This run uses the IHP SG13G2 PDK with a modified .lib file. The gates' delay, capacitance and power values were changed, so the results differ from those of the original IHP SG13G2. The other PDK files (.lef, .gds, wire RC) are unchanged.

===== src/rtl/bram_capture_ctrl_pkg.sv =====
// Shared types and default sizing for the sample-logging capture controller.
// The sizing defaults describe the logging RAM that sits beside the controller.
package bram_capture_ctrl_pkg;

    localparam int DEFAULT_DATA_WIDTH   = 32;
    localparam int DEFAULT_ADDR_WIDTH   = 15;
    localparam int DEFAULT_READ_LATENCY = 2;

    typedef enum logic [1:0] {
        ST_IDLE    = 2'd0,
        ST_CAPTURE = 2'd1,
        ST_DONE    = 2'd2
    } cap_state_e;

endpackage


===== src/rtl/bram_capture_ctrl_if.sv =====
// Bundle of sample, host-read and RAM-side signals of the capture controller.
// The controller uses the slave modport; the driving environment uses master.
interface bram_capture_ctrl_if
    import bram_capture_ctrl_pkg::*;
#(
    parameter int DATA_WIDTH = DEFAULT_DATA_WIDTH,
    parameter int ADDR_WIDTH = DEFAULT_ADDR_WIDTH
) ();

    logic                  i_start;
    logic                  i_stop;
    logic                  i_sample_valid;
    logic [DATA_WIDTH-1:0] i_sample;
    logic                  i_rd_req;
    logic [ADDR_WIDTH-1:0] i_rd_addr;
    logic                  o_ram_wr_en;
    logic [ADDR_WIDTH-1:0] o_ram_wr_addr;
    logic [DATA_WIDTH-1:0] o_ram_wr_data;
    logic                  o_ram_rd_en;
    logic [ADDR_WIDTH-1:0] o_ram_rd_addr;
    logic [DATA_WIDTH-1:0] i_ram_rd_data;
    logic [DATA_WIDTH-1:0] o_rd_data;
    logic                  o_rd_valid;
    logic                  o_busy;
    logic                  o_full;
    logic [ADDR_WIDTH:0]   o_wr_count;

    modport slave (
        input  i_start, i_stop, i_sample_valid, i_sample, i_rd_req, i_rd_addr,
        input  i_ram_rd_data,
        output o_ram_wr_en, o_ram_wr_addr, o_ram_wr_data, o_ram_rd_en, o_ram_rd_addr,
        output o_rd_data, o_rd_valid, o_busy, o_full, o_wr_count
    );

    modport master (
        output i_start, i_stop, i_sample_valid, i_sample, i_rd_req, i_rd_addr,
        output i_ram_rd_data,
        input  o_ram_wr_en, o_ram_wr_addr, o_ram_wr_data, o_ram_rd_en, o_ram_rd_addr,
        input  o_rd_data, o_rd_valid, o_busy, o_full, o_wr_count
    );

endinterface


===== src/rtl/bram_capture_ctrl_valid_delay_line.sv =====
// Single-bit shift register that delays the RAM read strobe by the RAM's
// read latency so the host sees a valid flag aligned with the RAM data.
module bram_capture_ctrl_valid_delay_line #(
    parameter int STAGES = 2
) (
    input  logic clk,
    input  logic i_reset,
    input  logic i_in,
    output logic o_out
);

    logic [STAGES-1:0] sr_q;
    logic [STAGES-1:0] sr_d;

    always_comb begin
        sr_d    = sr_q;
        sr_d[0] = i_in;
        for (int i = 1; i < STAGES; i++) begin
            sr_d[i] = sr_q[i-1];
        end
    end

    always_ff @(posedge clk) begin
        if (i_reset) begin
            sr_q <= '0;
        end else begin
            sr_q <= sr_d;
        end
    end

    assign o_out = sr_q[STAGES-1];

endmodule


===== src/rtl/bram_capture_ctrl.sv =====
// Capture/readout controller in front of the sample-logging block RAM: streams
// samples into the RAM after a start pulse, then serves latency-aligned reads.
//
// state      | meaning
// -----------+-----------------------------------------------------------
// ST_IDLE    | after reset; host reads allowed, waiting for i_start
// ST_CAPTURE | writing valid samples at consecutive addresses; reads dropped
// ST_DONE    | capture ended (full or stopped); host reads allowed, restartable
module bram_capture_ctrl
    import bram_capture_ctrl_pkg::*;
#(
    parameter int DATA_WIDTH   = DEFAULT_DATA_WIDTH,
    parameter int ADDR_WIDTH   = DEFAULT_ADDR_WIDTH,
    parameter int READ_LATENCY = DEFAULT_READ_LATENCY
) (
    input  logic                 clk,
    input  logic                 i_reset,
    bram_capture_ctrl_if.slave   bus
);

    localparam logic [ADDR_WIDTH:0] LAST_ADDR = {1'b0, {ADDR_WIDTH{1'b1}}};

    cap_state_e            state_q, state_d;
    logic [ADDR_WIDTH:0]   count_q, count_d;
    logic                  full_q, full_d;
    logic                  wr_en_q, wr_en_d;
    logic [ADDR_WIDTH-1:0] wr_addr_q, wr_addr_d;
    logic [DATA_WIDTH-1:0] wr_data_q, wr_data_d;
    logic                  rd_en;

    // The word count doubles as the write pointer; it never wraps because the
    // write of the last address moves the FSM out of capture.
    always_comb begin
        state_d   = state_q;
        count_d   = count_q;
        full_d    = full_q;
        wr_en_d   = 1'b0;
        wr_addr_d = wr_addr_q;
        wr_data_d = wr_data_q;
        case (state_q)
            ST_IDLE, ST_DONE: begin
                if (bus.i_start) begin
                    state_d = ST_CAPTURE;
                    count_d = '0;
                    full_d  = 1'b0;
                end
            end
            ST_CAPTURE: begin
                if (bus.i_sample_valid) begin
                    wr_en_d   = 1'b1;
                    wr_addr_d = count_q[ADDR_WIDTH-1:0];
                    wr_data_d = bus.i_sample;
                    count_d   = count_q + 1'b1;
                    if (count_q == LAST_ADDR) begin
                        full_d  = 1'b1;
                        state_d = ST_DONE;
                    end
                end
                if (bus.i_stop) begin
                    state_d = ST_DONE;
                end
            end
            default: begin
                state_d = ST_IDLE;
            end
        endcase
    end

    always_ff @(posedge clk) begin
        if (i_reset) begin
            state_q   <= ST_IDLE;
            count_q   <= '0;
            full_q    <= 1'b0;
            wr_en_q   <= 1'b0;
            wr_addr_q <= '0;
            wr_data_q <= '0;
        end else begin
            state_q   <= state_d;
            count_q   <= count_d;
            full_q    <= full_d;
            wr_en_q   <= wr_en_d;
            wr_addr_q <= wr_addr_d;
            wr_data_q <= wr_data_d;
        end
    end

    // Requests arriving during capture are discarded rather than queued.
    assign rd_en = bus.i_rd_req && (state_q != ST_CAPTURE) && !i_reset;

    bram_capture_ctrl_valid_delay_line #(
        .STAGES (READ_LATENCY)
    ) u_valid_delay (
        .clk     (clk),
        .i_reset (i_reset),
        .i_in    (rd_en),
        .o_out   (bus.o_rd_valid)
    );

    assign bus.o_ram_wr_en   = wr_en_q;
    assign bus.o_ram_wr_addr = wr_addr_q;
    assign bus.o_ram_wr_data = wr_data_q;
    assign bus.o_ram_rd_en   = rd_en;
    assign bus.o_ram_rd_addr = bus.i_rd_addr;
    assign bus.o_rd_data     = bus.i_ram_rd_data;
    assign bus.o_busy        = (state_q == ST_CAPTURE);
    assign bus.o_full        = full_q;
    assign bus.o_wr_count    = count_q;

endmodule


===== src/flat_wrapper.sv =====
// flat-port wrapper written by rule: the top's interface ports become plain ports
module bram_capture_ctrl_flat import bram_capture_ctrl_pkg::*;
#(
    parameter int DATA_WIDTH   = DEFAULT_DATA_WIDTH,
    parameter int ADDR_WIDTH   = DEFAULT_ADDR_WIDTH,
    parameter int READ_LATENCY = DEFAULT_READ_LATENCY
)
  (clk, i_reset, bus_i_start, bus_i_stop, bus_i_sample_valid, bus_i_sample, bus_i_rd_req, bus_i_rd_addr, bus_i_ram_rd_data, bus_o_ram_wr_en, bus_o_ram_wr_addr, bus_o_ram_wr_data, bus_o_ram_rd_en, bus_o_ram_rd_addr, bus_o_rd_data, bus_o_rd_valid, bus_o_busy, bus_o_full, bus_o_wr_count);
  bram_capture_ctrl_if #(.DATA_WIDTH(DATA_WIDTH), .ADDR_WIDTH(ADDR_WIDTH)) bus_i ();
  input  logic clk;
  input  logic i_reset;
  input wire logic [$bits(bus_i.i_start)-1:0] bus_i_start;
  input wire logic [$bits(bus_i.i_stop)-1:0] bus_i_stop;
  input wire logic [$bits(bus_i.i_sample_valid)-1:0] bus_i_sample_valid;
  input wire logic [$bits(bus_i.i_sample)-1:0] bus_i_sample;
  input wire logic [$bits(bus_i.i_rd_req)-1:0] bus_i_rd_req;
  input wire logic [$bits(bus_i.i_rd_addr)-1:0] bus_i_rd_addr;
  input wire logic [$bits(bus_i.i_ram_rd_data)-1:0] bus_i_ram_rd_data;
  output wire logic [$bits(bus_i.o_ram_wr_en)-1:0] bus_o_ram_wr_en;
  output wire logic [$bits(bus_i.o_ram_wr_addr)-1:0] bus_o_ram_wr_addr;
  output wire logic [$bits(bus_i.o_ram_wr_data)-1:0] bus_o_ram_wr_data;
  output wire logic [$bits(bus_i.o_ram_rd_en)-1:0] bus_o_ram_rd_en;
  output wire logic [$bits(bus_i.o_ram_rd_addr)-1:0] bus_o_ram_rd_addr;
  output wire logic [$bits(bus_i.o_rd_data)-1:0] bus_o_rd_data;
  output wire logic [$bits(bus_i.o_rd_valid)-1:0] bus_o_rd_valid;
  output wire logic [$bits(bus_i.o_busy)-1:0] bus_o_busy;
  output wire logic [$bits(bus_i.o_full)-1:0] bus_o_full;
  output wire logic [$bits(bus_i.o_wr_count)-1:0] bus_o_wr_count;
  assign bus_i.i_start = bus_i_start;
  assign bus_i.i_stop = bus_i_stop;
  assign bus_i.i_sample_valid = bus_i_sample_valid;
  assign bus_i.i_sample = bus_i_sample;
  assign bus_i.i_rd_req = bus_i_rd_req;
  assign bus_i.i_rd_addr = bus_i_rd_addr;
  assign bus_i.i_ram_rd_data = bus_i_ram_rd_data;
  assign bus_o_ram_wr_en = bus_i.o_ram_wr_en;
  assign bus_o_ram_wr_addr = bus_i.o_ram_wr_addr;
  assign bus_o_ram_wr_data = bus_i.o_ram_wr_data;
  assign bus_o_ram_rd_en = bus_i.o_ram_rd_en;
  assign bus_o_ram_rd_addr = bus_i.o_ram_rd_addr;
  assign bus_o_rd_data = bus_i.o_rd_data;
  assign bus_o_rd_valid = bus_i.o_rd_valid;
  assign bus_o_busy = bus_i.o_busy;
  assign bus_o_full = bus_i.o_full;
  assign bus_o_wr_count = bus_i.o_wr_count;
  bram_capture_ctrl #(.DATA_WIDTH(DATA_WIDTH), .ADDR_WIDTH(ADDR_WIDTH), .READ_LATENCY(READ_LATENCY)) u_core (.clk(clk), .i_reset(i_reset), .bus(bus_i));
endmodule

===== config.mk =====
export PLATFORM = ihp-sg13g2
export DESIGN_NAME = bram_capture_ctrl_flat
export DESIGN_NICKNAME = d
export VERILOG_FILES = /design/src/rtl/bram_capture_ctrl_pkg.sv /design/src/rtl/bram_capture_ctrl_if.sv /design/src/rtl/bram_capture_ctrl_valid_delay_line.sv /design/src/rtl/bram_capture_ctrl.sv /design/src/flat_wrapper.sv
export SDC_FILE = /design/constraint.sdc
export NUM_CORES = 1
export LEC_CHECK = 0
export ABC_CLOCK_PERIOD_IN_PS = 4200
export BUFFER_PORTS_ARGS = -buffer_cell sg13g2_buf_2
export CAP_MARGIN = 30
export CORE_UTILIZATION = 40
export CTS_CLUSTER_DIAMETER = 80
export DETAILED_ROUTE_END_ITERATION = 7
export GPL_ROUTABILITY_DRIVEN = 0
export LIB_FILES = /design/modified/sg13g2_stdcell_typ_1p20V_25C.lib
export PLACE_DENSITY_LB_ADDON = 0.25
export RECOVER_POWER = 50
export SLEW_MARGIN = 40
export SYNTH_ARGS = -nofsm -noshare
export SYNTH_HDL_FRONTEND = slang
export SYNTH_SLANG_ARGS = --single-unit

===== constraint.sdc =====
create_clock -name clk -period 4.2 [get_ports clk]
set_input_delay 0.63 -clock clk [delete_from_list [all_inputs] [get_ports clk]]
set_output_delay 0.63 -clock clk [all_outputs]
set_load 0.02 [all_outputs]

===== ihp-sg13g2_excerpts/config.mk =====
# From ihp-sg13g2/config.mk (excerpt)
# A value set with ?= is a default, which the design's own settings replace.
export DONT_USE_CELLS += \
sg13g2_lgcp_1 \
sg13g2_sighold \
sg13g2_slgcp_1 \
sg13g2_dfrbp_2
export CORE_MARGIN ?= 17.5
export PLACE_DENSITY ?= 0.65
export MIN_ROUTING_LAYER    ?= Metal2
export MAX_ROUTING_LAYER    ?= Metal5

===== ihp-sg13g2_excerpts/tech.lef =====
# From ihp-sg13g2/lef/sg13g2_tech.lef (excerpt)
LAYER Metal2
  TYPE ROUTING ;
  DIRECTION VERTICAL ;
  PITCH 0.48 ;
  WIDTH 0.20 ;
END Metal2
LAYER Metal3
  TYPE ROUTING ;
  DIRECTION HORIZONTAL ;
  PITCH 0.42 ;
  WIDTH 0.20 ;
END Metal3
LAYER Metal4
  TYPE ROUTING ;
  DIRECTION VERTICAL ;
  PITCH 0.48 ;
  WIDTH 0.20 ;
END Metal4
LAYER Metal5
  TYPE ROUTING ;
  DIRECTION HORIZONTAL ;
  PITCH 0.42 ;
  WIDTH 0.20 ;
END Metal5
# From ihp-sg13g2/lef/sg13g2_stdcell.lef (excerpt)
SITE CoreSite
  CLASS CORE ;
  SIZE 0.48 BY 3.78 ;
END CoreSite

===== ihp-sg13g2_excerpts/setRC.tcl =====
# From ihp-sg13g2/setRC.tcl (excerpt)
# Resistance in kohm and capacitance in pF, per um of wire. Final timing uses extracted values instead.
set_layer_rc -layer Metal2 -resistance 2.53519E-03 -capacitance 1.69121E-04
set_layer_rc -layer Metal3 -resistance 1.54329E-03 -capacitance 1.82832E-04
set_layer_rc -layer Metal4 -resistance 6.31424E-04 -capacitance 1.66454E-04
set_layer_rc -layer Metal5 -resistance 6.84051E-04 -capacitance 8.57431E-05
set_wire_rc -signal -resistance 2.07259E-03 -capacitance 1.73072E-04
set_wire_rc -clock -resistance 2.48603E-03 -capacitance 1.44812E-04

===== ihp-sg13g2_excerpts/modified/cells.lib =====
/* modified .lib (not the original values) */
/* Excerpt of the modified library that the flow read. It holds, for a selection of cell families,
   the type with the most instances after synthesis of run 1. Some cells of the worst setup path
   after synthesis of run 1 are included. Delay tables are given for some arcs of that path, cut to
   the rows and columns near its slews and loads. Further tables are examples, with their first few
   index points only. Other cells, attributes and tables are omitted. */
/* /design/modified/sg13g2_stdcell_typ_1p20V_25C.lib (modified) */
library (sg13g2_stdcell_typ_1p20V_25C) {
  delay_model : table_lookup;
  capacitive_load_unit (1,pf);
  leakage_power_unit : "1pW";
  time_unit : "1ns";
  voltage_unit : "1V";
  input_threshold_pct_fall : 50;
  input_threshold_pct_rise : 50;
  nom_voltage : 1.2;
  output_threshold_pct_fall : 50;
  output_threshold_pct_rise : 50;
  slew_lower_threshold_pct_fall : 20;
  slew_lower_threshold_pct_rise : 20;
  slew_upper_threshold_pct_fall : 80;
  slew_upper_threshold_pct_rise : 80;
  power_lut_template (POWER_7x7ds1) {
    variable_1 : input_transition_time;
    variable_2 : total_output_net_capacitance;
  }
  lu_table_template (TIMING_DELAY_7x7ds1) {
    variable_1 : input_net_transition;
    variable_2 : total_output_net_capacitance;
  }
  power_lut_template (passive_POWER_7x1ds1) {
    variable_1 : input_transition_time;
  }
  cell (sg13g2_a21oi_1) {
    area : 9.072;
    cell_leakage_power : 70.9757;
    pin (Y) {
      direction : "output";
      function : "!((A1*A2)+B1)";
      timing () {
        related_pin : "A1";
        timing_sense : negative_unate;
        timing_type : combinational;
        cell_fall (TIMING_DELAY_7x7ds1) {
          index_1 ("0.0966, 0.174");
          index_2 ("0.001, 0.0234");
          values ( \
            "0.0988309, 0.253853", \
            "0.125087, 0.30706" \
          );
        }
      }
      internal_power () {
        related_pin : "B1";
        rise_power (POWER_7x7ds1) {
          index_1 ("0.0186, 0.0966, 0.174");
          index_2 ("0.001, 0.0234, 0.039");
          values ( \
            "0.00266778, 0.00320006, 0.00315096", \
            "0.00259707, 0.00290401, 0.00296115", \
            "0.00278027, 0.00281295, 0.00288373" \
          );
        }
      }
    }
    pin (A1) {
      direction : "input";
      capacitance : 0.00430991;
    }
    pin (A2) {
      direction : "input";
      capacitance : 0.00436077;
    }
    pin (B1) {
      direction : "input";
      capacitance : 0.00411595;
    }
  }
  cell (sg13g2_and2_1) {
    area : 9.072;
    pin (X) {
      direction : "output";
      function : "(A*B)";
      timing () {
        related_pin : "B";
        timing_sense : positive_unate;
        timing_type : combinational;
        cell_fall (TIMING_DELAY_7x7ds1) {
          index_1 ("0.0966, 0.174");
          index_2 ("0.001, 0.0234");
          values ( \
            "0.167469, 0.266629", \
            "0.207883, 0.309361" \
          );
        }
      }
    }
    pin (A) {
      direction : "input";
      capacitance : 0.00244086;
    }
    pin (B) {
      direction : "input";
      capacitance : 0.00243468;
    }
  }
  cell (sg13g2_and3_1) {
    area : 12.7008;
    cell_leakage_power : 79.1975;
    pin (X) {
      direction : "output";
      function : "(A*B*C)";
    }
    pin (A) {
      direction : "input";
      capacitance : 0.00243429;
    }
    pin (B) {
      direction : "input";
      capacitance : 0.00241383;
    }
    pin (C) {
      direction : "input";
      capacitance : 0.00242158;
    }
  }
  cell (sg13g2_buf_1) {
    area : 7.2576;
    cell_leakage_power : 88.2536;
    pin (X) {
      direction : "output";
      function : "A";
      timing () {
        related_pin : "A";
        timing_sense : positive_unate;
        timing_type : combinational;
        cell_fall (TIMING_DELAY_7x7ds1) {
          index_1 ("0.0186, 0.0966, 0.174");
          index_2 ("0.001, 0.0234, 0.039");
          values ( \
            "0.0595491, 0.121917, 0.161335", \
            "0.0965939, 0.160614, 0.200106", \
            "0.119126, 0.184714, 0.22433" \
          );
        }
      }
    }
    pin (A) {
      direction : "input";
      capacitance : 0.00242183;
    }
  }
  cell (sg13g2_dfrbpq_1) {
    area : 48.9888;
    cell_leakage_power : 290.994;
    pin (Q) {
      direction : "output";
      function : "IQ";
      timing () {
        related_pin : "CLK";
        timing_sense : non_unate;
        timing_type : rising_edge;
        cell_rise (TIMING_DELAY_7x7ds1) {
          index_1 ("0.0186, 0.0966, 0.174");
          index_2 ("0.001, 0.0234");
          values ( \
            "0.173506, 0.245927", \
            "0.21521, 0.288269", \
            "0.243703, 0.316628" \
          );
        }
      }
    }
    pin (CLK) {
      direction : "input";
      capacitance : 0.00324053;
      internal_power () {
        rise_power (passive_POWER_7x1ds1) {
          index_1 ("0.0186, 0.0966, 0.174");
          values ( \
            "0.0107154, 0.0103407, 0.0103663" \
          );
        }
      }
    }
    pin (D) {
      direction : "input";
      capacitance : 0.00166096;
    }
    pin (RESET_B) {
      direction : "input";
      capacitance : 0.00595139;
    }
    ff (IQ,IQN) {
      clear : "RESET_B'";
      clocked_on : "CLK";
      next_state : "D";
    }
  }
  cell (sg13g2_inv_1) {
    area : 5.4432;
    cell_leakage_power : 45.9923;
    pin (Y) {
      direction : "output";
      function : "!(A)";
      timing () {
        related_pin : "A";
        timing_sense : negative_unate;
        timing_type : combinational;
        cell_rise (TIMING_DELAY_7x7ds1) {
          index_1 ("0.0186, 0.0966");
          index_2 ("0.001, 0.0234, 0.039");
          values ( \
            "0.024472, 0.101027, 0.152483", \
            "0.0474017, 0.151581, 0.205087" \
          );
        }
      }
    }
    pin (A) {
      direction : "input";
      capacitance : 0.00324022;
    }
  }
  cell (sg13g2_mux2_1) {
    area : 18.144;
    cell_leakage_power : 241.412;
    pin (X) {
      direction : "output";
      function : "(!S*A0)+(S*A1)";
      timing () {
        related_pin : "A0";
        timing_sense : positive_unate;
        timing_type : combinational;
        cell_rise (TIMING_DELAY_7x7ds1) {
          index_1 ("0.0186, 0.0966");
          index_2 ("0.001, 0.0234, 0.039");
          values ( \
            "0.0769849, 0.1458, 0.189055", \
            "0.111591, 0.18073, 0.22408" \
          );
        }
      }
    }
    pin (A0) {
      direction : "input";
      capacitance : 0.00364252;
    }
    pin (A1) {
      direction : "input";
      capacitance : 0.00377884;
    }
    pin (S) {
      direction : "input";
      capacitance : 0.00661591;
    }
  }
  cell (sg13g2_nand2_1) {
    area : 7.2576;
    cell_leakage_power : 44.6851;
    pin (Y) {
      direction : "output";
      function : "!(A*B)";
      internal_power () {
        related_pin : "B";
        rise_power (POWER_7x7ds1) {
          index_1 ("0.0186, 0.0966, 0.174");
          index_2 ("0.001, 0.0234, 0.039");
          values ( \
            "0.00235932, 0.00253777, 0.00250792", \
            "0.00217481, 0.00237313, 0.00237941", \
            "0.00231552, 0.00229854, 0.00234342" \
          );
        }
      }
    }
    pin (A) {
      direction : "input";
      capacitance : 0.00291479;
    }
    pin (B) {
      direction : "input";
      capacitance : 0.0030079;
    }
  }
  cell (sg13g2_nand2b_1) {
    area : 9.072;
    pin (Y) {
      direction : "output";
      function : "!(!A_N*B)";
      timing () {
        related_pin : "B";
        timing_sense : negative_unate;
        timing_type : combinational;
        cell_fall (TIMING_DELAY_7x7ds1) {
          index_1 ("0.0186, 0.0966");
          index_2 ("0.001, 0.0234");
          values ( \
            "0.0507262, 0.177558", \
            "0.0819666, 0.225074" \
          );
        }
      }
    }
    pin (A_N) {
      direction : "input";
      capacitance : 0.0022646;
    }
    pin (B) {
      direction : "input";
      capacitance : 0.00305562;
    }
  }
  cell (sg13g2_nor2_1) {
    area : 7.2576;
    cell_leakage_power : 70.485;
    pin (Y) {
      direction : "output";
      function : "!(A+B)";
      timing () {
        related_pin : "A";
        timing_sense : negative_unate;
        timing_type : combinational;
        cell_rise (TIMING_DELAY_7x7ds1) {
          index_1 ("0.0186, 0.0966, 0.174");
          index_2 ("0.001, 0.0234, 0.039");
          values ( \
            "0.060405, 0.249, 0.378282", \
            "0.0944793, 0.293818, 0.423534", \
            "0.112994, 0.332922, 0.464293" \
          );
        }
      }
    }
    pin (A) {
      direction : "input";
      capacitance : 0.00316231;
    }
    pin (B) {
      direction : "input";
      capacitance : 0.00303582;
    }
  }
  cell (sg13g2_o21ai_1) {
    area : 9.072;
    cell_leakage_power : 82.316;
    pin (Y) {
      direction : "output";
      function : "!((A1+A2)*B1)";
      timing () {
        related_pin : "A1";
        timing_sense : negative_unate;
        timing_type : combinational;
        cell_rise (TIMING_DELAY_7x7ds1) {
          index_1 ("0.0186, 0.0966, 0.174");
          index_2 ("0.001, 0.0234, 0.039");
          values ( \
            "0.10962, 0.366748, 0.542814", \
            "0.156371, 0.419892, 0.596422", \
            "0.18677, 0.465375, 0.64255" \
          );
        }
      }
    }
    pin (A1) {
      direction : "input";
      capacitance : 0.00323669;
    }
    pin (A2) {
      direction : "input";
      capacitance : 0.00320698;
    }
    pin (B1) {
      direction : "input";
      capacitance : 0.00308124;
    }
  }
  cell (sg13g2_or4_1) {
    area : 14.5152;
    cell_leakage_power : 109.216;
    pin (X) {
      direction : "output";
      function : "(A+B+C+D)";
      timing () {
        related_pin : "A";
        timing_sense : positive_unate;
        timing_type : combinational;
        cell_rise (TIMING_DELAY_7x7ds1) {
          index_1 ("0.0186, 0.0966");
          index_2 ("0.001, 0.0234");
          values ( \
            "0.090517, 0.183836", \
            "0.148244, 0.241358" \
          );
        }
      }
    }
    pin (A) {
      direction : "input";
      capacitance : 0.00359711;
    }
    pin (B) {
      direction : "input";
      capacitance : 0.00347104;
    }
    pin (C) {
      direction : "input";
      capacitance : 0.0034255;
    }
    pin (D) {
      direction : "input";
      capacitance : 0.00331138;
    }
  }
  cell (sg13g2_tiehi) {
    area : 7.2576;
    cell_leakage_power : 37.1623;
    pin (L_HI) {
      direction : "output";
      function : "1";
    }
  }
}

(results with the modified .lib)
; Yosys cells after proc, flatten, opt, wreduce, memory -nomap -nowiden
; Cells that the tools add are included.
[word_totals]
ram_bits = 0
latchBits = 0
out_inout_bits = 115
reg_bits = 69
inputBits = 85
memories = 0
elab_cells = 42
rom_bits = 0
[classes]
shifts = 0
n_eq_ne = 9
div = 0
mux = 13
multipliers = 0
n_addsub = 1
n_bitwise = 1
reduce_logical = 11
magnitude_cmp = 0
[op_table]
columns = op, count
row1 = $mux 16, 2
row2 = $pmux 16 s2, 1
row3 = $add 16x1->16 const B, 1
row4 = $eq 16x15->1 const B, 1
row5 = $mux 2, 4
row6 = $reduce_and 3->1, 2
row7 = $mux 1, 4
row8 = $ne 2x1->1 const B, 2
row9 = $ne 2x2->1 const B, 2
row10 = $pmux 2 s2, 1
row11 = $reduce_and 4->1, 1
row12 = $reduce_or 2->1, 2
row13 = $ne 3x2->1 const B, 1
row14 = $ne 3x3->1 const B, 1
row15 = $eq 2x1->1 const B, 1
row16 = $eq 2x2->1 const B, 1
row17 = $logic_and 1x1->1, 2
row18 = $logic_not 2->1, 1
row19 = $pmux 1 s2, 1
row20 = $reduce_and 2->1, 1
row21 = $reduce_bool 2->1, 1
row22 = $logic_not 1->1, 1
row23 = $not 1->1, 1

; Depth between registers and ports, before layout
; Gate-level depths: netlist of run 1.
[depth]
ltp_word = 5
depth_mapped = 8
depth_no_buf = 5

; Hierarchy
; From an unflattened synthesis of run 1, not the netlist that was laid out.
[hier_totals]
cells_unflattened = 394
hier_area_um2 = 6163.4
[by_module_without_submodules]
columns = mod, area_per_inst_um2, instances, cells_each, seq_area_each_um2
row1 = bram_capture_ctrl, 6040.0, 1, 389, 3282.2
row2 = bram_capture_ctrl_valid_delay_line, 123.4, 1, 5, 98.0

; Worst setup path after synthesis of run 1
; OpenSTA, ideal clock, no wires.
[synth_timing]
kind = in2reg
start = input port bus_i_start
end = register u_core.count_q[8] (netlist: u_core.bus.o_wr_count[8])
path_buffers = 2
arrival_ns = 1.542
required_time_ns = 4.044
setup_ns = 0.156
path_stages = 6
slack_ns = 2.502
cell_sequence = nand2b_1 and2_1 buf_1 buf_2 o21ai_1 a21oi_1
[synth_between]
elab_chain_cells = 2
[synth_rtl]
columns = item, line_no
row1 = start: declaration, flat_wrapper.sv:12  ; input wire logic [$bits(bus_i.i_start)-1:0] bus_i_start;
row2 = $ne 2x2->1 (no line), --
row3 = $reduce_and 3->1 (no line), --
row4 = end signal: assignment, bram_capture_ctrl.sv:79  ; count_q <= count_d;
row5 = end: declaration, bram_capture_ctrl.sv:24  ; logic [ADDR_WIDTH:0] count_q, count_d;
; No other way between the ends.
; A chain may end at the register's enable or synchronous reset.

; Worst setup path in the final report of run 1
[layout_timing]
start = register u_core.state_q[0]
end = register u_core.wr_data_q[11] (netlist: u_core.bus.o_ram_wr_data[11])
[layout_between]
elab_chain_cells = 2
[layout_rtl]
columns = item, line_no
row1 = start: declaration, bram_capture_ctrl.sv:23  ; cap_state_e state_q, state_d;
row2 = start signal: assignment, bram_capture_ctrl.sv:78  ; state_q <= state_d;
row3 = $eq 2x1->1, bram_capture_ctrl.sv:40  ; case (state_q)
row4 = $reduce_and 2->1 (no line), --
row5 = end signal: assignment, bram_capture_ctrl.sv:83  ; wr_data_q <= wr_data_d;
row6 = end: declaration, bram_capture_ctrl.sv:28  ; logic [DATA_WIDTH-1:0] wr_data_q, wr_data_d;
; No other way between the ends.

; Use of the excerpt's cells after synthesis of run 1
[synth_cells_by_type]
columns = cell_type, count, total_area_um2
row1 = nand2_1, 100, 725.8
row2 = dfrbpq_1, 69, 3380.2
row3 = a21oi_1, 69, 626.0
row4 = buf_1, 62, 450.0
row5 = nor2_1, 9, 65.3
row6 = o21ai_1, 8, 72.6
row7 = inv_1, 8, 43.5
row8 = nand2b_1, 6, 54.4
row9 = or4_1, 4, 58.1
row10 = mux2_1, 3, 54.4
row11 = and3_1, 3, 38.1
row12 = and2_1, 3, 27.2
row13 = tiehi, 1, 7.3
row14 = types not in the excerpt (16), 54, 589.6
row15 = total, 399, 6192.5

; Worst setup path after synthesis of run 1, arc by arc
; OpenSTA, ideal clock, no wires.
[synth_path_start]
kind = in2reg
port_arrival_ns = 0.6300
[synth_path_arcs]
columns = cell_type, pins, edges, in_slew_ns, output_load_pF, cell_delay_ns, out_arrival_ns
row1 = nand2b_1, B->Y, rise->fall, 0.0000, 0.0197, 0.1461, 0.7761
row2 = and2_1, B->X, fall->fall, 0.1664, 0.0024, 0.2102, 0.9863
row3 = buf_1, A->X, fall->fall, 0.0412, 0.0154, 0.1105, 1.0969
row4 = buf_2, A->X, fall->fall, 0.0640, 0.0347, 0.1447, 1.2416
row5 = o21ai_1, A1->Y, fall->rise, 0.0737, 0.0043, 0.1808, 1.4224
row6 = a21oi_1, A1->Y, rise->fall, 0.1436, 0.0017, 0.1199, 1.5423
[synth_path_end]
arrival_ns = 1.5423
required_time_ns = 4.0441
slack_ns = 2.5018

(results with the modified .lib)
==> metrics.txt, run 1 <==
outcome=finished with violations; failing checks=max-fanout violations; RSZ-0062 raised after global routing=no; Cell Pwr Density=199 mW/mm2; post-CTS sizing=0; fraction of layout cells with a size suffix above 1=14.8%; Critical-path top delay cell=and2_1; Slew headroom=72.9%; reg2reg path depth=9; CP required=4.43 ns; vias=2979; crit path to=u_core.bus.o_ram_wr_data[11]; vias in the first global route=3088; CTS clk-pin slew, worst paths=0.04 ns; Residual DRC=0; register area=0.00338 mm2; Top cell by count, worst path=buf_1; critical path fanouts, max=8; Clock Tree Root=buf_4; clock buffer depth=2; top cell type by total area after synthesis=dfrbpq_1; largest net degree at the start of global routing=17; TritonCTS Sinks=69; top-count cell post-synth=nand2_1; CP cell instances=nand2b_1 -> inv_1 -> and2_1 -> buf_1 -> buf_1 -> buf_1 -> buf_1 -> nand2_1 -> a21oi_1; FF-to-FF setup slack=2.04 ns; crit end category=flip-flop; IO Pins=200; count of final setup violators=0; total grt overflow=0; Post-CTS Setup Inserts=0; # H-tree levels=4; Yosys top cell area share=54.6%; Slew Viols, Final=0; crit path time final=2.16 ns; max-fanout violation count=1; slowest cell delay on critical path=0.33 ns; Initial DRC Count=112; Synth top cells by count=nand2_1 (100), a21oi_1 (69), dfrbpq_1 (69), buf_1 (62), nand3_1 (11); Synth Flop Type=dfrbpq_1; clk_skew=0.00382 ns; final setup TNS=0 ns; Syn-to-layout area delta=24.2%; synth warn=1; peak supply drop=0.00380 V; Leak Pwr=310 nW; part of the Yosys area used for sequential elements=54.6%; Tapcell Cnt=0; Die H=159 um; ANT cells=0; cell count after synthesis=399; PnR worst setup slack=2.04 ns; post-placement setup slack=1.92 ns; row cnt=32; nets=637; number of fill cells=907; element type at the critical path start=flip-flop; die area=0.0254 mm2; port buffer count=105; Total GRT Usage=7.05%; RR Startpoint=u_core.state_q[0]; CP Launch Point=u_core.state_q[0]; final non-filler cell total=561; synth unique cells=29; fin util=51.3%; Yosys reg bits=69; CTS buffer count=17; worst hold path type=flip-flop to flip-flop; max-cap violations=0; initial antenna violation count=0; final hold vios=0; Total Power=1.53 mW; R2R Path End=u_core.bus.o_ram_wr_data[11]; area of the multi-input gates=0.00218 mm2; Post-Syn Area per Cell=15.5 um2; post-DR wirelength/cell=23.4 um; DRT Pass-1 Iters=4; antenna-violating nets left=0; Starting Density=41.3%; Post-CTS Hold Buffers=0; Worst EP arrival=2.39 ns; CTS tree=done; Worst-Margin Slew=0.679 ns; drt total wl=13.1 mm; WS Path Type=flip-flop to flip-flop; Cell Area, Synth=0.00619 mm2; Clock Latency Late Sink=0.39 ns; Final period util=51.3%; post-detail-place hpwl=10.3 mm; core area=0.0150 mm2; first-pass GRT wire length=20.4 mm; Die X=159 um; synth top area cells=dfrbpq_1 (55%), nand2_1 (12%), a21oi_1 (10%); maximum clock frequency=464 MHz; vias per cell=5.31; dpl cells=533
## cell type report
cell class | count | share of cell area [%]
Timing Repair Buffer | 139 | 14.7
Tie cell | 69 | 6.51
Sequential cell | 69 | 44.0
Multi-Input combinational cell | 247 | 28.4
Clock buffer | 17 | 5.10
Clock inverter | 11 | 0.779
Inverter | 9 | 0.637
## registers in the layout, summed over array words and instances (netlist names)
| signal | count |
|---|---|
| u_core.bus.o_ram_wr_addr | 15 |
| u_core.bus.o_wr_count | 16 |
| u_core.u_valid_delay.sr_q | 2 |
| u_core.bus.o_ram_wr_data | 32 |
| u_core.state_q | 2 |
| u_core.bus.o_full | 1 |
| u_core.bus.o_ram_wr_en | 1 |
## worst min-delay path by stage
stage,depth (start not counted),endpoint,slack [ns],from
finish,1,u_core.u_valid_delay.sr_q[1],0.31,u_core.u_valid_delay.sr_q[0]
global route,1,u_core.u_valid_delay.sr_q[1],0.33,u_core.u_valid_delay.sr_q[0]
CTS,1,u_core.u_valid_delay.sr_q[1],0.32,u_core.u_valid_delay.sr_q[0]
detailed placement,1,u_core.u_valid_delay.sr_q[1],0.30,u_core.u_valid_delay.sr_q[0]
global placement,1,u_core.u_valid_delay.sr_q[1],0.30,u_core.u_valid_delay.sr_q[0]
floorplan,1,u_core.u_valid_delay.sr_q[1],0.30,u_core.u_valid_delay.sr_q[0]
## worst max-delay path: cells and delay by family (launching register included)
kind                   cells  cell delay (ns)
buffers and inverters      5             1.07
AND/OR/NAND/NOR            3             0.58
flip-flops                 1             0.23
AO/OA/AOI/OAI              1             0.12
## layout by cell type, fill, tap and decap left out, types with 4 or more instances in the layout
cell      Yosys  layout
a21oi_1      69      69
buf_1        62      74
buf_2         9      65
buf_8         1      16
dfrbpq_1     69      69
inv_1         8      20
nand2_1     100     100
nand2b_1      6       6
nand3_1      11      11
nand3b_1      6       6
nand4_1       8       8
nor2_1        9       9
o21ai_1       8       8
or4_1         4       4
tiehi         1      69
## cell families after synthesis
| family | count (synthesis) | synth area share [%] |
|---|---|---|
| and+or+nand+nor | 165 | 22.6 |
| buffers and inverters | 82 | 10.1 |
| AOI/OAI and AO/OA | 79 | 11.7 |
| DFF | 69 | 54.6 |
| muxes | 3 | 0.879 |
| other | 1 | 0.117 |
## per-stage QoR
| step | area (um2) | hold slack [ns] |
|---|---|---|
| after floorplan | 6690 | 0.299 |
| after global placement | 7320 | 0.303 |
| after detailed placement | 7320 | 0.305 |
| after CTS | 7770 | 0.317 |
| after global routing | 7690 | 0.330 |
| final | 7690 | 0.315 |
## metal layers
metal   vias to the layer above  part of all wire [%]  routed length [um]  global-route usage, %
Metal1                     1579                     -                   -                      -
Metal5                        -                     0                   0                      0
Metal4                        0                   1.3                 171                 0.0711
Metal2                     1363                    52                6790                   17.0
Metal3                       37                    47                6150                   11.7
## power breakdown
group,internal [mW],switching (mW)
clock network,0.365,0.204
registers,0.876,0.00398
logic,0.0298,0.0536
total,1.27,0.261
Note: power is estimated with default switching activity, not from simulation.
==> run 2: changes to the inputs <==
--- a/config.mk
+++ b/config.mk
@@ -5,7 +5,8 @@
 export SDC_FILE = /design/constraint.sdc
 export NUM_CORES = 1
 export LEC_CHECK = 0
-export ABC_CLOCK_PERIOD_IN_PS = 4200
+export ABC_AREA = 1
+export ABC_CLOCK_PERIOD_IN_PS = 1900
 export BUFFER_PORTS_ARGS = -buffer_cell sg13g2_buf_2
 export CAP_MARGIN = 30
 export CORE_UTILIZATION = 40
==> constraint.sdc (replaced) <==
create_clock -name clk -period 1.9 [get_ports clk]
set_input_delay 0.285 -clock clk [delete_from_list [all_inputs] [get_ports clk]]
set_output_delay 0.285 -clock clk [all_outputs]
set_load 0.02 [all_outputs]
(results with the modified .lib)
==> metrics.txt, run 2 <==
Total GRT Usage=7.01%; Yosys reg bits=69; initial antenna violation count=0; Residual DRC=0; power share of the combinational group=7.5%; CP required=2.16 ns; final non-filler cell total=587; Clk pwr share=36.5%; ANT cells=0; Synth top cells by count=dfrbpq_1 (69), buf_1 (66), inv_1 (64), o21ai_1 (60), a21oi_1 (48); final hold vios=0; final setup TNS=-0.912 ns; CP cell instances=nand2_2 -> nor3_2 -> nand4_1 -> buf_2 -> buf_1 -> nor3_2 -> nand4_1 -> nor2_2 -> buf_2 -> a21oi_2 -> o21ai_1 -> nand2_1 -> inv_1; Die H=157 um; TritonCTS Sinks=69; clk_skew=0.00470 ns; Slew Viols, Final=0; top-count cell post-synth=dfrbpq_1; peak supply drop=0.00671 V; Critical-path top delay cell=nand4_1; outcome=finished with violations; Worst-Margin Slew=0.256 ns; core area=0.0142 mm2; crit path time final=2.06 ns; Total Power=3.57 mW; Reg power frac=56.0%; count of final setup violators=7; Yosys top cell area share=57.0%; Leak Pwr=280 nW; RSZ-0062 raised after global routing=yes; max reg flops=32; Worst path top cell family by delay=simple AND/OR/NAND/NOR gates; total grt overflow=0; element type at the critical path start=flip-flop; CTS tree=done; part of the Yosys area used for sequential elements=57.0%; dpl cells=546; DRT Pass-1 Iters=4; # H-tree levels=4; vias=2865; nets=659; Cell Area, Synth=0.00593 mm2; commonest non-fill, non-tap cell in the layout=buf_1; antenna-violating nets left=0; slowest cell delay on critical path=0.25 ns; sw frac=18.1%; largest net degree at the start of global routing=17; WS Path Type=flip-flop to flip-flop; crit end category=flip-flop; row cnt=31; Buf/Inv on CP=4; Die X=157 um; max-cap violations=0; max-fanout violation count=1; Clock Tree Root=buf_4; post-DR wirelength/cell=21.0 um; worst hold path type=input port to flip-flop; Worst EP arrival=2.33 ns; drt total wl=12.4 mm; Starting Density=41.7%; Post-CTS Hold Buffers=0; fraction of layout cells with a size suffix above 1=20.6%; synth top area cells=dfrbpq_1 (57%), o21ai_1 (9.2%), buf_1 (8.1%); Initial DRC Count=143; Post-Syn Area per Cell=15.4 um2; Final period util=109%; Power Internal=2.92 mW; critical path fanouts, max=3; Slew headroom=89.8%; total net switching power=0.646 mW; first-pass GRT wire length=19.2 mm; clock buffer depth=2; synth unique cells=21; maximum clock frequency=485 MHz; die area=0.0246 mm2; failing checks=max-fanout violations, negative setup slack; Syn-to-layout area delta=32.2%; post-detail-place hpwl=9.71 mm; PnR worst setup slack=-0.162 ns; vias per cell=4.88; top cell type by total area after synthesis=dfrbpq_1; port buffer count=105; IO Pins=200; CTS buffer count=17; cell count after synthesis=386; synth warn=1; Clock Latency Late Sink=0.39 ns; Synth Flop Type=dfrbpq_1; Tapcell Cnt=0; most frequent cells in the layout=buf_1 (95), buf_2 (75), inv_1 (71); vias in the first global route=2994; Cell Pwr Density=455 mW/mm2; CTS clk-pin slew, worst paths=0.04 ns
-- run 2: cell count changes after synthesis, sizes merged, moves of 4 or more --
| cell | change |
|---|---|
| nand2 | -63 |
| a221oi | +6 |
| inv | +56 |
| nand3 | -6 |
| or4 | -4 |
| buf | -6 |
| o21ai | +52 |
| nand2b | -5 |
| a21oi | -21 |
| nand3b | -5 |
-- run 2: layout make-up --
type,instances,area [um2]
clock buffer,21,421
fill,840,6390
clock inverter,11,59.9
inverter,65,363
tie,69,501
sequential,69,3390
timing repair buffer,168,1380
multi-input combinational,184,1730
-- run 2: per-stage QoR --
step | hold WS, ns | cell area [um2] | setup slack [ns] | util, %
floorplan | 0.299 | 6430 | -0.227 | -
global placement | 0.303 | 7320 | -0.0548 | 51.4
detailed placement | 0.309 | 7320 | -0.0978 | 51.4
CTS | 0.0437 | 7880 | -0.0770 | 55.4
global route | 0.0232 | 7840 | -0.389 | 55.1
finish | 0.0609 | 7840 | -0.162 | 55.1
-- run 2: kinds of logic after synthesis --
kind of cell / after synthesis / synth area share [%]
AOI/OAI and AO/OA: 116 / 18.4
DFF: 69 / 57.0
other: 1 / 0.122
and+or+nand+nor: 68 / 10.1
buffers and inverters: 132 / 14.3
-- run 2: per-layer routing --
layer / GRT usage [%] / vias to the layer above / wire length [um]
Metal2: 18.2 / 1189 / 6840
Metal1: - / 1579 / -
Metal4: 0.371 / 3 / 493
Metal5: 0 / - / 11
Metal3: 10.3 / 94 / 5010
-- run 2: what timing repair did --
| action | 4_1_cts | 5_1_grt |
|---|---|---|
| pin swaps | 3 | 14 |
| setup buffers | 10 | 4 |
| endpoints found under the setup margin | 7 | 13 |
| resized for setup | 5 | 12 |
-- run 2: final timing paths --
path	from	to	slack [ns]	cells past startpoint
max reg2reg	u_core.bus.o_wr_count[0]	u_core.bus.o_wr_count[14]	-0.16	13
min	i_reset	u_core.u_valid_delay.sr_q[1]	0.06	2
max	u_core.bus.o_wr_count[0]	u_core.bus.o_wr_count[14]	-0.16	13
min reg2reg	u_core.u_valid_delay.sr_q[0]	u_core.u_valid_delay.sr_q[1]	0.32	1
-- run 2: power by group through the flow --
stage	combinational (mW)	sequential, mW	clock [mW]
final	0.268	2.00	1.30
after global routing	0.298	2.00	1.40
after CTS	0.279	2.00	1.33
after detailed placement	0.278	2.02	0
after global placement	0.274	2.02	0
after floorplan	0.172	2.05	0
==> run 3: changes to the inputs <==
--- a/config.mk
+++ b/config.mk
@@ -9,7 +9,7 @@
 export ABC_CLOCK_PERIOD_IN_PS = 1900
 export BUFFER_PORTS_ARGS = -buffer_cell sg13g2_buf_2
 export CAP_MARGIN = 30
-export CORE_UTILIZATION = 40
+export CORE_UTILIZATION = 35
 export CTS_CLUSTER_DIAMETER = 80
 export DETAILED_ROUTE_END_ITERATION = 7
 export GPL_ROUTABILITY_DRIVEN = 0
(results with the modified .lib)
==> metrics.txt, run 3 (synthesis gave the netlist of run 2 again) <==
Slew Viols, Final=0; first-pass GRT wire length=19.5 mm; core area=0.0167 mm2; post-placement setup slack=-0.118 ns; Slew headroom=89.5%; post-DR wirelength/cell=21.2 um; antenna-violating nets left=0; DRT Pass-1 Iters=4; dpl cells=545; largest net degree at the start of global routing=17; slowest cell delay on critical path=0.29 ns; Die X=165 um; area of the multi-input gates=0.00171 mm2; clock buffer depth=2; total grt overflow=0; post-detail-place hpwl=9.83 mm; critical path fanouts, max=4; port buffer count=105; CTS buffer count=17; vias in the first global route=2988; most frequent cells in the layout=buf_1 (104), buf_2 (72), inv_1 (71); Metal4 wire len=203 um; number of fill cells=1067; element type at the critical path start=flip-flop; RSZ-0062 raised after global routing=yes; Clock Latency Late Sink=0.39 ns; Cell Pwr Density=453 mW/mm2; maximum clock frequency=477 MHz; CP cell instances=nand2_2 -> nor3_2 -> nand4_1 -> buf_2 -> nor3_2 -> nand4_1 -> nor2_2 -> buf_1 -> inv_2 -> nand2_2 -> nand3_1 -> o21ai_1 -> nand2_1 -> inv_1; Detail Route Metal3 WL=5.21 mm; worst hold path type=input port to flip-flop; Post-CTS Hold Buffers=0; Clock Tree Root=buf_4; row cnt=34; max reg flops=32; Leak Pwr=371 nW; initial antenna violation count=0; vias per cell=4.74; drt total wl=12.6 mm; count of final setup violators=7; Total GRT Usage=6.40%; peak supply drop=0.00344 V; Syn-to-layout area delta=32.6%; clk_skew=0.00423 ns; commonest non-fill, non-tap cell in the layout=buf_1; max-fanout violation count=1; fraction of layout cells with a size suffix above 1=18.7%; WS Path Type=flip-flop to flip-flop; CTS clk-pin slew, worst paths=0.04 ns; crit path time final=2.10 ns; PnR worst setup slack=-0.198 ns; failing checks=max-fanout violations, negative setup slack; Total Power=3.56 mW; TritonCTS Sinks=69; Critical-path top delay cell=nand4_1; ANT cells=0; Initial DRC Count=140; max-cap violations=0; CTS tree=done; # H-tree levels=4; wire length on Metal2=7.16 mm; Final period util=110%; Tapcell Cnt=0; nets=665; die area=0.0273 mm2; CP required=2.16 ns; register area=0.00338 mm2; final non-filler cell total=593; Die H=165 um; vias=2809; Starting Density=35.6%; IO Pins=200; crit end category=flip-flop; Residual DRC=0; Worst-Margin Slew=0.265 ns; outcome=finished with violations; final hold vios=0; Worst EP arrival=2.36 ns
## run 3: cell count changes in the layout (fill, tap and decap cells not counted), sizes merged
cell | before | now
buf | 189 | 195
## run 3: power by group
part / switching, mW / internal (mW)
Combinational: 0.165 / 0.104
Sequential: 0.0191 / 1.98
Clock: 0.461 / 0.836
Total: 0.645 / 2.92
## run 3: what timing repair did
action	in CTS	in global routing
pin swaps	8	10
setup endpoints to repair	6	18
resized for setup	3	7
setup buffers	16	8
## run 3: worst paths after layout
path                                              startpoint                           end  slack (ns)  cells after the start
worst max-delay path                u_core.bus.o_wr_count[0]     u_core.bus.o_wr_count[13]       -0.20                     14
worst min-delay path                                 i_reset  u_core.u_valid_delay.sr_q[1]        0.06                      2
worst max register to register      u_core.bus.o_wr_count[0]     u_core.bus.o_wr_count[13]       -0.20                     14
worst min register to register  u_core.u_valid_delay.sr_q[0]  u_core.u_valid_delay.sr_q[1]        0.31                      1
## run 3: worst max-delay path, delay by kind of cell (launching register included)
kind	cells	cell delay (ns)
flip-flops	1	0.21
AO/OA/AOI/OAI	1	0.10
AND/OR/NAND/NOR	9	1.29
buffers and inverters	4	0.37
## run 3: final cells by class
cell class,instances,share of cell area [%]
Multi-Input combinational cell,184,21.8
Inverter,65,4.61
Clock inverter,11,0.761
Sequential cell,69,43.0
Timing Repair Buffer,174,18.1
Clock buffer,21,5.35
Tie cell,69,6.37
## run 3: per-layer routing
layer / track usage [%] / share of wire (%)
Metal5: 0 / 0
Metal4: 0.237 / 1.6
Metal3: 9.80 / 41
Metal2: 16.3 / 57
## run 3: stage by stage
stage	instance area, um2	utilization, %	hold WS [ns]	setup TNS, ns
floorplan	6430	-	0.299	-1.01
global placement	7310	43.9	0.302	-0.0977
detailed placement	7310	43.9	0.305	-0.465
CTS	7920	47.5	0.0483	-0.271
global route	7870	47.2	0.0382	-3.24
finish	7870	47.2	0.0636	-0.974
